<file path="config.mk">
export PLATFORM = ihp-sg13g2
export DESIGN_NAME = i_deserializer
export DESIGN_NICKNAME = d
export VERILOG_FILES = /design/src/rtl/io_model_pkg.sv /design/src/rtl/i_deserializer.sv
export SDC_FILE = /design/constraint.sdc
export NUM_CORES = 1
export LEC_CHECK = 0
export BUFFER_PORTS_ARGS = -buffer_cell sg13g2_buf_2
export CORE_AREA = 18 18 81 84
export DETAILED_ROUTE_END_ITERATION = 10
export DIE_AREA = 0 0 99 102
export GPL_TIMING_DRIVEN = 0
export PLACE_DENSITY = 0.47
export SYNTH_ARGS = -nofsm -noshare
export SYNTH_HDL_FRONTEND = slang
export SYNTH_SLANG_ARGS = --single-unit
</file>
<file path="constraint.sdc">
create_clock -name CLK -period 1 [get_ports CLK]
set_input_delay 0 -clock CLK [delete_from_list [all_inputs] [get_ports CLK]]
set_output_delay 0 -clock CLK [all_outputs]
set_load 0.005 [all_outputs]
</file>
<file path="src/rtl/io_model_pkg.sv">
// Shared definitions for the I/O model library.
// Holds the deserializer FSM states and the legal word-width range.
package io_model_pkg;

    localparam int WIDTH_MIN = 3;
    localparam int WIDTH_MAX = 10;

    typedef enum logic [1:0] {
        IDLE,
        RUN,
        SLIP_LOCK
    } ser_state_t;

endpackage

</file>
<file path="src/rtl/i_deserializer.sv">
// SDR serial-to-parallel input converter, MSB first.
// Bitslip moves the word boundary one bit later per accepted request.
module i_deserializer
    import io_model_pkg::*;
#(
    parameter int WIDTH = 4
) (
    input  logic             CLK,
    input  logic             RST,
    input  logic             EN,
    input  logic             D,
    input  logic             BITSLIP_ADJ,
    output logic [WIDTH-1:0] Q,
    output logic             DATA_VALID,
    output logic             SLIP_BUSY
);

    localparam int CW = $clog2(WIDTH);
    localparam logic [CW-1:0] LAST = CW'(WIDTH - 1);

    generate
        if (WIDTH < WIDTH_MIN || WIDTH > WIDTH_MAX) begin : g_bad_width
            $error("i_deserializer: WIDTH %0d outside %0d..%0d",
                   WIDTH, WIDTH_MIN, WIDTH_MAX);
        end
    endgenerate

    ser_state_t       state;
    ser_state_t       state_nx;
    logic [WIDTH-1:0] sr;
    logic [WIDTH-1:0] sr_nx;
    logic [WIDTH-1:0] q_nx;
    logic [CW-1:0]    cnt;
    logic [CW-1:0]    cnt_nx;
    logic             dv_nx;
    logic             busy_nx;
    logic             slip;
    logic             done;

    // State register
    always_ff @(posedge CLK or posedge RST) begin
        if (RST) begin
            state <= IDLE;
        end else begin
            state <= state_nx;
        end
    end

    // Next state and datapath: shift, count, slip, word completion
    always_comb begin
        state_nx = state;
        sr_nx    = sr;
        cnt_nx   = cnt;
        q_nx     = Q;
        dv_nx    = 1'b0;
        busy_nx  = SLIP_BUSY;
        slip     = 1'b0;
        done     = 1'b0;
        if (!EN) begin
            state_nx = IDLE;
            sr_nx    = '0;
            cnt_nx   = '0;
            busy_nx  = 1'b0;
        end else begin
            sr_nx = {sr[WIDTH-2:0], D};
            slip  = BITSLIP_ADJ && (state != SLIP_LOCK);
            done  = !slip && (cnt == LAST);
            if (slip) begin
                state_nx = SLIP_LOCK;
                busy_nx  = 1'b1;
            end else if (done) begin
                state_nx = RUN;
                q_nx     = sr_nx;
                dv_nx    = 1'b1;
                cnt_nx   = '0;
                busy_nx  = 1'b0;
            end else begin
                cnt_nx = cnt + 1'b1;
                if (state == IDLE) begin
                    state_nx = RUN;
                end
            end
        end
    end

    // Datapath registers
    always_ff @(posedge CLK or posedge RST) begin
        if (RST) begin
            sr         <= '0;
            cnt        <= '0;
            Q          <= '0;
            DATA_VALID <= 1'b0;
            SLIP_BUSY  <= 1'b0;
        end else begin
            sr         <= sr_nx;
            cnt        <= cnt_nx;
            Q          <= q_nx;
            DATA_VALID <= dv_nx;
            SLIP_BUSY  <= busy_nx;
        end
    end

endmodule
</file>
**After elaboration in Yosys (flattened, before gate mapping)**

Cells that the tools add are included.

- Register bits: 13
- Output and inout bits: 6
- Word-level logic and storage cells: 32

- $add $sub $neg: 1
- Equal/unequal tests: 5
- Multiplexer cells: 14
- Bitwise logic cells: 1
- Reduce and logical (&&, ||, !) cells: 5

Operators by type and width:

| operator | count |
|---|---|
| 2-bit 2-to-1 mux | 7 |
| 1-bit 2-to-1 mux | 6 |
| 2-bit != test, second input constant | 2 |
| 4-bit by 1-bit != test with 1-bit output, second input constant | 1 |
| 3-bit 2-to-1 mux | 1 |
| 3-bit by 1-bit != test with 1-bit output, second input constant | 1 |
| 3-bit AND reduction | 1 |
| 2-bit by 1-bit adder with 2-bit output, second input constant | 1 |
| 2-bit == test, second input constant | 1 |
| 1-bit logical AND | 2 |
| 2-bit logical NOT | 1 |
| 1-bit logical NOT | 1 |
| 1-bit NOT | 1 |

**Logic depth before layout (Yosys ltp)**

Gate-level depths: netlist (run 1).

- Depth in word-level cells: 7
- Depth in mapped cells: 3
- Gate-level depth less buffers: 3

**Least setup slack after synthesis (run 1)**

Ideal clock, no wire load.

- Kind: register to register
- Start: register state[0]
- End: register Q[0]
- Arrival: 0.608 ns
- Data required time: 0.878 ns
- Slack: 0.270 ns
- Cell stages (with the launch flop): 4
- Period minus slack after synthesis: 0.730 ns
- Cells stage by stage: dfrbpq_1 -> nand2b_2 -> a21oi_2 -> mux2_1

- Cells in the longest elaborated chain, start to end: 5
- Elaborated cells between the ends (all ways): 6
- Classes of those cells: eq/ne: 1; bitwise: 1; reduce/logical: 4

RTL lines:

| item | line | text |
|---|---|---|
| start: declaration | i_deserializer.sv:28 | `ser_state_t state;` |
| start signal: assignment | i_deserializer.sv:45 | `state <= state_nx;` |
| 2-bit != test (*) | i_deserializer.sv:66 | `slip = BITSLIP_ADJ && (state != SLIP_LOCK);` |
| 1-bit logical AND (*) | i_deserializer.sv:66 |  |
| 1-bit logical NOT | i_deserializer.sv:67 | `done = !slip && (cnt == LAST);` |
| 1-bit logical AND | i_deserializer.sv:67 |  |
| 3-bit AND reduction (no source line) (*) | -- |  |
| end signal: assignment | i_deserializer.sv:97 | `Q <= q_nx;` |
| end: declaration | i_deserializer.sv:13 | `output logic [WIDTH-1:0] Q,` |

Mark *: on every way between the ends. The rest lies on a longest branch, timed or not.
A chain may end at the register's enable or synchronous reset.

**Final worst setup path (run 1)**

- Start: input port EN
- End: register Q[0]

- Cells in the longest elaborated chain, start to end: 1

RTL lines:

| item | line | text |
|---|---|---|
| start: declaration | i_deserializer.sv:10 | `input logic EN,` |
| 3-bit AND reduction (no source line) | -- |  |

Every way passes these cells.

==> results of run 1 <==
==> through the flow <==
step / power, W / utilization, % / area (um2)
floorplan: 0.0008245 / - / 936.2
global placement: 0.0008630 / 25.61 / 1027
detailed placement: 0.0008669 / 25.97 / 1041
CTS: 0.001028 / 27.19 / 1090
global route: 0.001057 / 27.60 / 1107
finish: 0.001016 / 27.60 / 1107
==> cell usage after synthesis (all sizes together) <==
library cell / n
inv: 3
dfrbpq: 13
nand2b: 1
nor2: 4
nand3: 2
mux2: 6
a21oi: 3
nand2: 1
a21o: 1
a22oi: 2
and2: 4
==> cell families after synthesis <==
group	count (synthesis)	share of synthesized area, %
buffers and inverters	3	1.744
muxes	6	11.82
DFF	13	68.03
and+or+nand+nor	12	11.24
AOI/OAI and AO/OA	6	7.163
==> critical path, cell delays in order <==
cell	delay [ps]
sg13g2_dlygate4sd3_1	340
sg13g2_buf_2	100
sg13g2_nand3_1	100
sg13g2_a21oi_2	160
sg13g2_mux2_1	200
==> path summary, 6_finish.rpt <==
path	from	to	slack [ps]	depth (start not counted)
max	EN	Q[0]$_DFFE_PP0P_	160	5
min	BITSLIP_ADJ	cnt[0]$_DFFE_PP0P_	60	3
max reg2reg	state[0]$_DFFE_PP0P_	Q[0]$_DFFE_PP0P_	170	3
min reg2reg	sr[0]$_DFF_PP0_	sr[1]$_DFF_PP0_	290	1
max in group asynchronous	RST	state[1]$_DFFE_PP0P_	680	3
min in group asynchronous	RST	sr[2]$_DFF_PP0_	210	3
==> state kept, by name, indices dropped and copies added (netlist names) <==
| register | flops |
|---|---|
| DATA_VALID | 1 |
| cnt | 2 |
| Q | 4 |
| state | 2 |
| SLIP_BUSY | 1 |
| sr | 3 |
==> power groups by stage <==
stage | sequential [W] | clock, W | combinational, W
after floorplan | 0.000780 | 0 | 0.0000445
final | 0.000768 | 0.000161 | 0.0000865
after detailed placement | 0.000784 | 0 | 0.0000832
after global routing | 0.000770 | 0.000191 | 0.0000961
after CTS | 0.000768 | 0.000173 | 0.0000869
after global placement | 0.000782 | 0 | 0.0000812
==> final cells by class <==
| class | instances | area share (%) |
|---|---|---|
| clock buffers | 3 | 2.459 |
| clock inverters | 1 | 0.4918 |
| inverters | 3 | 1.475 |
| multi-input cells | 24 | 25.57 |
| flip-flops and latches | 13 | 57.54 |
| repair buffers | 14 | 12.46 |
==> what timing repair did <==
action,CTS,global route
hold buffers,1,1
endpoints found under the setup margin,0,0
endpoints found under the hold margin,1,1
==> layer usage <==
metal	GRT usage [%]	vias up	routed length, um
Metal1	-	183	-
Metal3	3.679	0	636
Metal5	0	-	0
Metal2	4.795	138	737
Metal4	0	0	0
==> results_dict.tcl, run 1 <==
set metrics [dict create \
    critPathKind "input pin to register" \
    timing.slew.headroom_pct 90.43 \
    proportion_of_netlist_area_held_by_the_largest_area_contributor_pct 68.03 \
    critPathRequiredTime_ps 1060 \
    clock.fmax_mhz 1188 \
    final_critical_path_setup_slack_ps 157.9 \
    peakVddDrop_mv 3.905 \
    num-nets-final 64 \
    drc 0 \
    cp_max_fo 6 \
    syn_area_per_cell_um2 23.41 \
    cts_setup_buffers 0 \
    die_footprint_um2 10100 \
    share_comb_of_total_power_pct 8.5 \
    timing.max_cap.violations 0 \
    p_sw_share_pct 14.71 \
    taps 0 \
    finalWorstPathRequiredPeriod_ps 842.1 \
    port_buffers 10 \
    vias_in_the_first_global_route 339 \
    ys_seq_area_share_pct 68.03 \
    post_synth_instance_area_um2 936.2 \
    pre_cts_ws_ps 176.9 \
    worst-endpoint-arrival_ps 900 \
    fillerInstances 260 \
    internal_power_w 0.0008667 \
    horizontal_extent_of_the_die_um 99 \
    skew_ps 3.684 \
    route.detailed.wl_per_inst_um 23.67 \
    finalNonFillerCells 58 \
    routed_wl_mm 1.373 \
    syn_to_final_growth_pct 18.22 \
    timing.hold.ws_ps 62.87 \
    grt_max_degree 9 \
    cellPowerDensity_nw_per_um2 918.3 \
    initialDrtViolationCount 11 \
    synth_warnings 1 \
    resized_after_cts 0 \
    vias_after_detailed_routing 321 \
    multi_input_comb_area_um2 283.0 \
    placement_rows 17 \
    hp-class "input pin to register" \
    drv_fanout 0 \
    die_height_um 102 \
    detail_route.vias_per_cell 5.534 \
    wire_length_of_the_first_global_routing_pass_mm 2.210 \
    htree_num_levels 1 \
    tns_ps 0 \
    worst_pin_slew_ps 239.9 \
    top_level_ports 11 \
    p_leak_nw 188.0 \
    postSynthNetCount 45 \
    cts_inserted_buffers 3 \
    setup.worst_path.start_class "input pin" \
    floorplan.core_area_um2 4010 \
    cts_buffer_depth 2 \
    power.switching_w 0.0001495 \
    first_pass_iters 2 \
    antenna-diode-count 0 \
    finalSetupViolCount 0 \
    count_of_antenna_violating_nets_left_after_detailed_routing 0 \
    netlist_instances 40 \
    grt_antenna_before_repair 0 \
    final_max_slew_viol_count 0 \
    run_status "finished clean" \
    rsz0062_at_grt "false" \
    clk_root_buffer_cell "sg13g2_buf_2" \
    grt_remaining_overflow 0 \
    share_clk_of_total_power_pct 15.9 \
    synth.ff_latch_count 13 \
    gr-usage-all-layers_pct 2.096 \
    post_synth_main_area_contributors "sg13g2_dfrbpq_1 68%, sg13g2_mux2_1 9.7%, sg13g2_and2_1 3.9%, sg13g2_nor2_1 3.1%, sg13g2_a22oi_1 2.3%" \
    cts.sink_count 13 \
    layout_common_cells "13 x sg13g2_dfrbpq_1, 13 x sg13g2_buf_2, 5 x sg13g2_mux2_1" \
    min_period_over_period_pct 84.21 \
    sequential_cell_area_um2 636.9 \
    final_hold_viol_count 0 \
    initial_core_util_pct 23.35 \
    critical_path.endpoint_type "register" \
    place.detailed.instances 52 \
    gp_congestion 0.4395 \
    number_of_unique_standard_cell_types_used_by_synthesis 13 \
    clk_pin_slew_ps 70 \
    post_route_cells_drive_above_1_share_pct 27.59 \
    seqPwrFrac_pct 75.6 \
    tritoncts "done" \
    synth.largest_area_cell "sg13g2_dfrbpq_1" \
    worstSkewPairLatency_ps 170 \
]
(Power assumes the default switching activity.)
==> run 2: changes to the inputs <==
==> constraint.sdc (replaced) <==
create_clock -name CLK -period 0.85 [get_ports CLK]
set_input_delay 0 -clock CLK [delete_from_list [all_inputs] [get_ports CLK]]
set_output_delay 0 -clock CLK [all_outputs]
set_load 0.005 [all_outputs]
==> run 2 against run 1 <==
- count of clock-buffer cells in the layout stayed put
- global-route usage stayed put
- first-iteration DRC count is 18% lower
- critical endpoint unchanged
- largest cell class unchanged
- largest power group unchanged
==> results_dict.tcl, run 2 (synthesis results as in run 1) <==
set metrics [dict create \
    cellPowerDensity_nw_per_um2 1051 \
    crit_chain "nand3_1 -> a21oi_2 -> mux2_1" \
    gp_congestion 0.4395 \
    final_hold_viol_count 0 \
    antenna-diode-count 0 \
    timing.slew.headroom_pct 90.39 \
    syn_to_final_growth_pct 22.48 \
    final_max_slew_viol_count 0 \
    setup.worst_path.start_class "register" \
    port_buffers 10 \
    route.detailed.wl_per_inst_um 22.61 \
    timing.max_cap.violations 0 \
    number_of_flip_flops_in_the_largest_register 4 \
    htree_num_levels 1 \
    skew_ps 4.146 \
    p_leak_nw 185.3 \
    placement_rows 17 \
    clk_pin_slew_ps 70 \
    worstSkewPairLatency_ps 170 \
    vias_after_detailed_routing 334 \
    worst-endpoint-arrival_ps 840 \
    first_pass_iters 3 \
    routed_wl_mm 1.402 \
    vias_in_the_first_global_route 339 \
    detail_route.vias_per_cell 5.387 \
    grt_max_degree 9 \
    grtUsagemetal4_pct 0 \
    tns_ps 0 \
    drc 0 \
    layout_common_cells "13 x sg13g2_buf_2, 12 x sg13g2_dfrbpq_1, 5 x sg13g2_mux2_1, 5 x sg13g2_buf_1" \
    worst_pin_slew_ps 240.8 \
    die_footprint_um2 10100 \
    timing.hold.ws_ps 61.27 \
    path_buf_inv 0 \
    rsz0062_at_grt "false" \
    min_period_over_period_pct 91.85 \
    grt_antenna_before_repair 0 \
    finalSetupViolCount 0 \
    gr-usage-all-layers_pct 2.096 \
    cts_inserted_buffers 3 \
    tritoncts "done" \
    taps 0 \
    grtUsagemetal2_pct 4.795 \
    critical-path-max-stage-delay_ps 230 \
    post_route_cells_drive_above_1_share_pct 27.42 \
    die_height_um 102 \
    gr-usage-metal3_pct 3.679 \
    clock.fmax_mhz 1281 \
    initial_core_util_pct 23.35 \
    register_ranked_first_by_flip_flop_count "Q" \
    run_status "finished clean" \
    fillerInstances 264 \
    wire_length_of_the_first_global_routing_pass_mm 2.210 \
    critPathRequiredTime_ps 910 \
    clk_root_buffer_cell "sg13g2_buf_2" \
    busiest_layer_in_global_routing "Metal2" \
    finalWorstPathRequiredPeriod_ps 780.8 \
    drv_fanout 0 \
    initialDrtViolationCount 9 \
    power.total_w 0.001205 \
    path_delay_family "flip-flops" \
    horizontal_extent_of_the_die_um 99 \
    crit_path_top_delay_cell "sg13g2_dfrbpq_1" \
    most_common_library_cell_in_the_layout_ignoring_fill_and_taps "sg13g2_buf_2" \
    critical_path.endpoint_type "register" \
    peakVddDrop_mv 4.607 \
    grt_remaining_overflow 0 \
    critPathKind "register to register" \
    floorplan.core_area_um2 4010 \
    hp-class "input pin to register" \
    reg_top3 "Q (4), sr (3)" \
    cts_buffer_depth 2 \
    regToRegSetupSlack_ps 70 \
    cts.sink_count 13 \
    num-nets-final 68 \
    count_of_antenna_violating_nets_left_after_detailed_routing 0 \
    top_level_ports 11 \
    cp_max_fo 5 \
]
-- run 2: changes by cell type in the layout (fill, tap and decap cells not counted), sizes merged --
cell,before,now
dlygate4sd3,2,3
buf,15,18
-- run 2: routing by layer --
layer / wire length (um) / up-vias
Metal2: 753 / 143
Metal1: - / 191
Metal3: 649 / 0
Metal4: 0 / 0
Metal5: 0 / -
-- run 2: where the power goes --
group	internal [W]	switching, W
clock network	0.0000744	0.000116
logic	0.0000652	0.0000439
registers	0.000887	0.0000180
-- run 2: worst reg2reg max path: cells and delay by family (launching register included) --
kind               cells  stage delay, ps
muxes                  1             200
DFF                    1             230
and+or+nand+nor        1              90
AOI/OAI and AO/OA      1             160
-- run 2: layout make-up --
cell class | instances | area, um2 | area share, %
Sequential cell | 13 | 638.7 | 55.70
Multi-Input combinational cell | 24 | 283.0 | 24.68
Timing Repair Buffer | 18 | 176.0 | 15.35
Clock buffer | 3 | 27.22 | 2.373
Inverter | 3 | 16.33 | 1.424
Clock inverter | 1 | 5.443 | 0.4747
-- run 2: path summary, 6_finish.rpt --
| path | start | to | depth (start not counted) |
|---|---|---|---|
| hold reg to reg | sr[0]$_DFF_PP0_ | sr[1]$_DFF_PP0_ | 1 |
| hold / removal | BITSLIP_ADJ | cnt[0]$_DFFE_PP0P_ | 3 |
| min in group asynchronous | RST | sr[2]$_DFF_PP0_ | 3 |
| setup / recovery | cnt[1]$_DFFE_PP0P_ | Q[0]$_DFFE_PP0P_ | 3 |
| max in group asynchronous | RST | state[0]$_DFFE_PP0P_ | 3 |
| setup reg to reg | cnt[1]$_DFFE_PP0P_ | Q[0]$_DFFE_PP0P_ | 3 |
-- run 2: through the flow --
stage | worst slack [ps] | instance area, um2 | utilization [%] | instances
floorplan | 120.3 | 936.2 | - | 40
global placement | 20.11 | 1027 | 25.61 | 50
detailed placement | 26.88 | 1041 | 25.97 | 52
CTS | 5.417 | 1090 | 27.19 | 57
global route | 3.066 | 1147 | 28.60 | 62
finish | 69.24 | 1147 | 28.60 | 62
-- run 2: what timing repair did --
action / in CTS / in global routing
hold buffers: 1 / 2
setup endpoints to repair: 0 / 4
hold endpoints to repair: 1 / 1
setup buffers: 0 / 3
resized for setup: 0 / 1
==> run 3: changes to the inputs <==
--- a/config.mk
+++ b/config.mk
@@ -7,6 +7,7 @@
 export LEC_CHECK = 0
 export BUFFER_PORTS_ARGS = -buffer_cell sg13g2_buf_2
 export CORE_AREA = 18 18 81 84
+export CTS_BUF_LIST = sg13g2_buf_8 sg13g2_buf_16
 export DETAILED_ROUTE_END_ITERATION = 10
 export DIE_AREA = 0 0 99 102
 export GPL_TIMING_DRIVEN = 0
==> run 3 against run 2 <==
- count of clock-buffer cells in the layout unchanged
- global-route usage up 0.11 points
- wire length down 1.0%
==> results_dict.tcl, run 3 (synthesis results as in run 1) <==
set metrics [dict create \
    layout_common_cells "13 x sg13g2_dfrbpq_1, 10 x sg13g2_buf_2, 5 x sg13g2_mux2_1, 5 x sg13g2_buf_1" \
    grt_remaining_overflow 0 \
    number_of_flip_flops_in_the_largest_register 4 \
    cts.hold.buffers_added 0 \
    grt_max_degree 9 \
    p_leak_nw 186.3 \
    tritoncts "done" \
    reg_top3 "Q (4), sr (3)" \
    routed_wl_mm 1.388 \
    vias_in_the_first_global_route 338 \
    final_hold_viol_count 0 \
    route.detailed.wl_per_inst_um 23.53 \
    final_max_slew_viol_count 0 \
    crit_path_top_delay_cell "sg13g2_dfrbpq_1" \
    grt_antenna_before_repair 0 \
    resized_after_cts 0 \
    wire_length_of_the_first_global_routing_pass_mm 2.232 \
    antenna-diode-count 0 \
    clock.fmax_mhz 1254 \
    pre_cts_ws_ps 26.88 \
    placement_rows 17 \
    taps 0 \
    critPathRequiredTime_ps 860 \
    drv_fanout 0 \
    cp_max_fo 5 \
    floorplan.core_area_um2 4010 \
    register_ranked_first_by_flip_flop_count "Q" \
    timing.hold.ws_ps 32.59 \
    worst_pin_slew_ps 241.1 \
    place.detailed.instances 52 \
    cts_buffer_depth 2 \
    crit_chain "nand3_1 -> a21oi_2 -> mux2_1" \
    num-nets-final 65 \
    die_footprint_um2 10100 \
    horizontal_extent_of_the_die_um 99 \
    die_height_um 102 \
    drc 0 \
    initial_core_util_pct 23.35 \
    skew_ps 0.4782 \
    count_of_antenna_violating_nets_left_after_detailed_routing 0 \
    setup.worst_path.start_class "register" \
    finalSetupViolCount 0 \
    critical_path.endpoint_type "register" \
    top_level_ports 11 \
    first_pass_iters 2 \
    final_core_util_pct 28.42 \
    finalWorstPathRequiredPeriod_ps 797.3 \
    post_route_cells_drive_above_1_share_pct 27.12 \
    min_period_over_period_pct 93.80 \
    worstSkewPairLatency_ps 130 \
    critPathKind "register to register" \
    worst-endpoint-arrival_ps 810 \
    cts_inserted_buffers 3 \
    initialDrtViolationCount 9 \
    detail_route.vias_per_cell 5.542 \
    peakVddDrop_mv 5.596 \
    gr-usage-all-layers_pct 2.211 \
    port_buffers 10 \
    run_status "finished clean" \
    hp-class "input pin to register" \
    final_critical_path_setup_slack_ps 52.71 \
    most_common_library_cell_in_the_layout_ignoring_fill_and_taps "sg13g2_dfrbpq_1" \
    syn_to_final_growth_pct 21.71 \
    clk_root_buffer_cell "sg13g2_buf_8" \
    htree_num_levels 1 \
    rsz0062_at_grt "false" \
    tns_ps 0 \
    timing.max_cap.violations 0 \
    cellPowerDensity_nw_per_um2 1242 \
    critical-path-max-stage-delay_ps 220 \
    gp_congestion 0.4395 \
    clk_pin_slew_ps 30 \
    cts.sink_count 13 \
    vias_after_detailed_routing 327 \
    timing.slew.headroom_pct 90.38 \
    finalNonFillerCells 59 \
]
-- run 3: cell types whose count changed in the layout (fill, tap and decap cells not counted) --
cell	previous run	this run
sg13g2_dlygate4sd3_1	3	0
sg13g2_dfrbpq_2	1	0
sg13g2_buf_2	13	10
sg13g2_dfrbpq_1	12	13
sg13g2_buf_8	0	3
-- run 3: worst max-delay path: cells and delay by family, from the launching register on --
family | cells | cell delay [ps]
multiplexers | 1 | 200
AND/OR/NAND/NOR | 1 | 110
AO/OA/AOI/OAI | 1 | 150
flip-flops | 1 | 220
-- run 3: stage by stage --
| step | area, um2 | total power (W) |
|---|---|---|
| floorplan | 936.2 | 0.0009700 |
| global placement | 1027 | 0.001015 |
| detailed placement | 1041 | 0.001020 |
| CTS | 1118 | 0.001430 |
| global route | 1139 | 0.001471 |
| finish | 1139 | 0.001415 |
-- run 3: power by group --
group / switching [W] / internal [W]
clock network: 0.000137 / 0.000264
logic: 0.0000428 / 0.0000578
registers: 0.0000180 / 0.000895
total: 0.000198 / 0.00122
-- run 3: final timing paths --
kind | start | endpoint | slack [ps] | cells past startpoint
max | cnt[0]$_DFFE_PP0P_ | Q[0]$_DFFE_PP0P_ | 50 | 3
min | D | sr[0]$_DFF_PP0_ | 30 | 2
max reg2reg | cnt[0]$_DFFE_PP0P_ | Q[0]$_DFFE_PP0P_ | 50 | 3
min reg2reg | sr[0]$_DFF_PP0_ | sr[1]$_DFF_PP0_ | 280 | 1
max in group asynchronous | RST | state[1]$_DFFE_PP0P_ | 480 | 3
min in group asynchronous | RST | sr[2]$_DFF_PP0_ | 250 | 3
-- run 3: metal layers --
metal | part of all wire, % | wire [um] | track usage, % | up-vias
Metal1 | - | - | - | 187
Metal2 | 55 | 761 | 5.078 | 140
Metal3 | 45 | 627 | 3.865 | 0
Metal4 | 0 | 0 | 0 | 0
Metal5 | 0 | 0 | 0 | -
-- run 3: layout make-up --
class	instances	area, um2
Fill cell	263	2870
Sequential cell	13	636.9
Clock inverter	1	5.443
Multi-Input combinational cell	24	283.0
Timing Repair Buffer	15	127.0
Clock buffer	3	70.76
Inverter	3	16.33
-- run 3: what timing repair did --
item                                    4_1_cts  5_1_grt
setup buffers                                 0        3
endpoints found under the hold margin         0        0
endpoints found under the setup margin        0        4
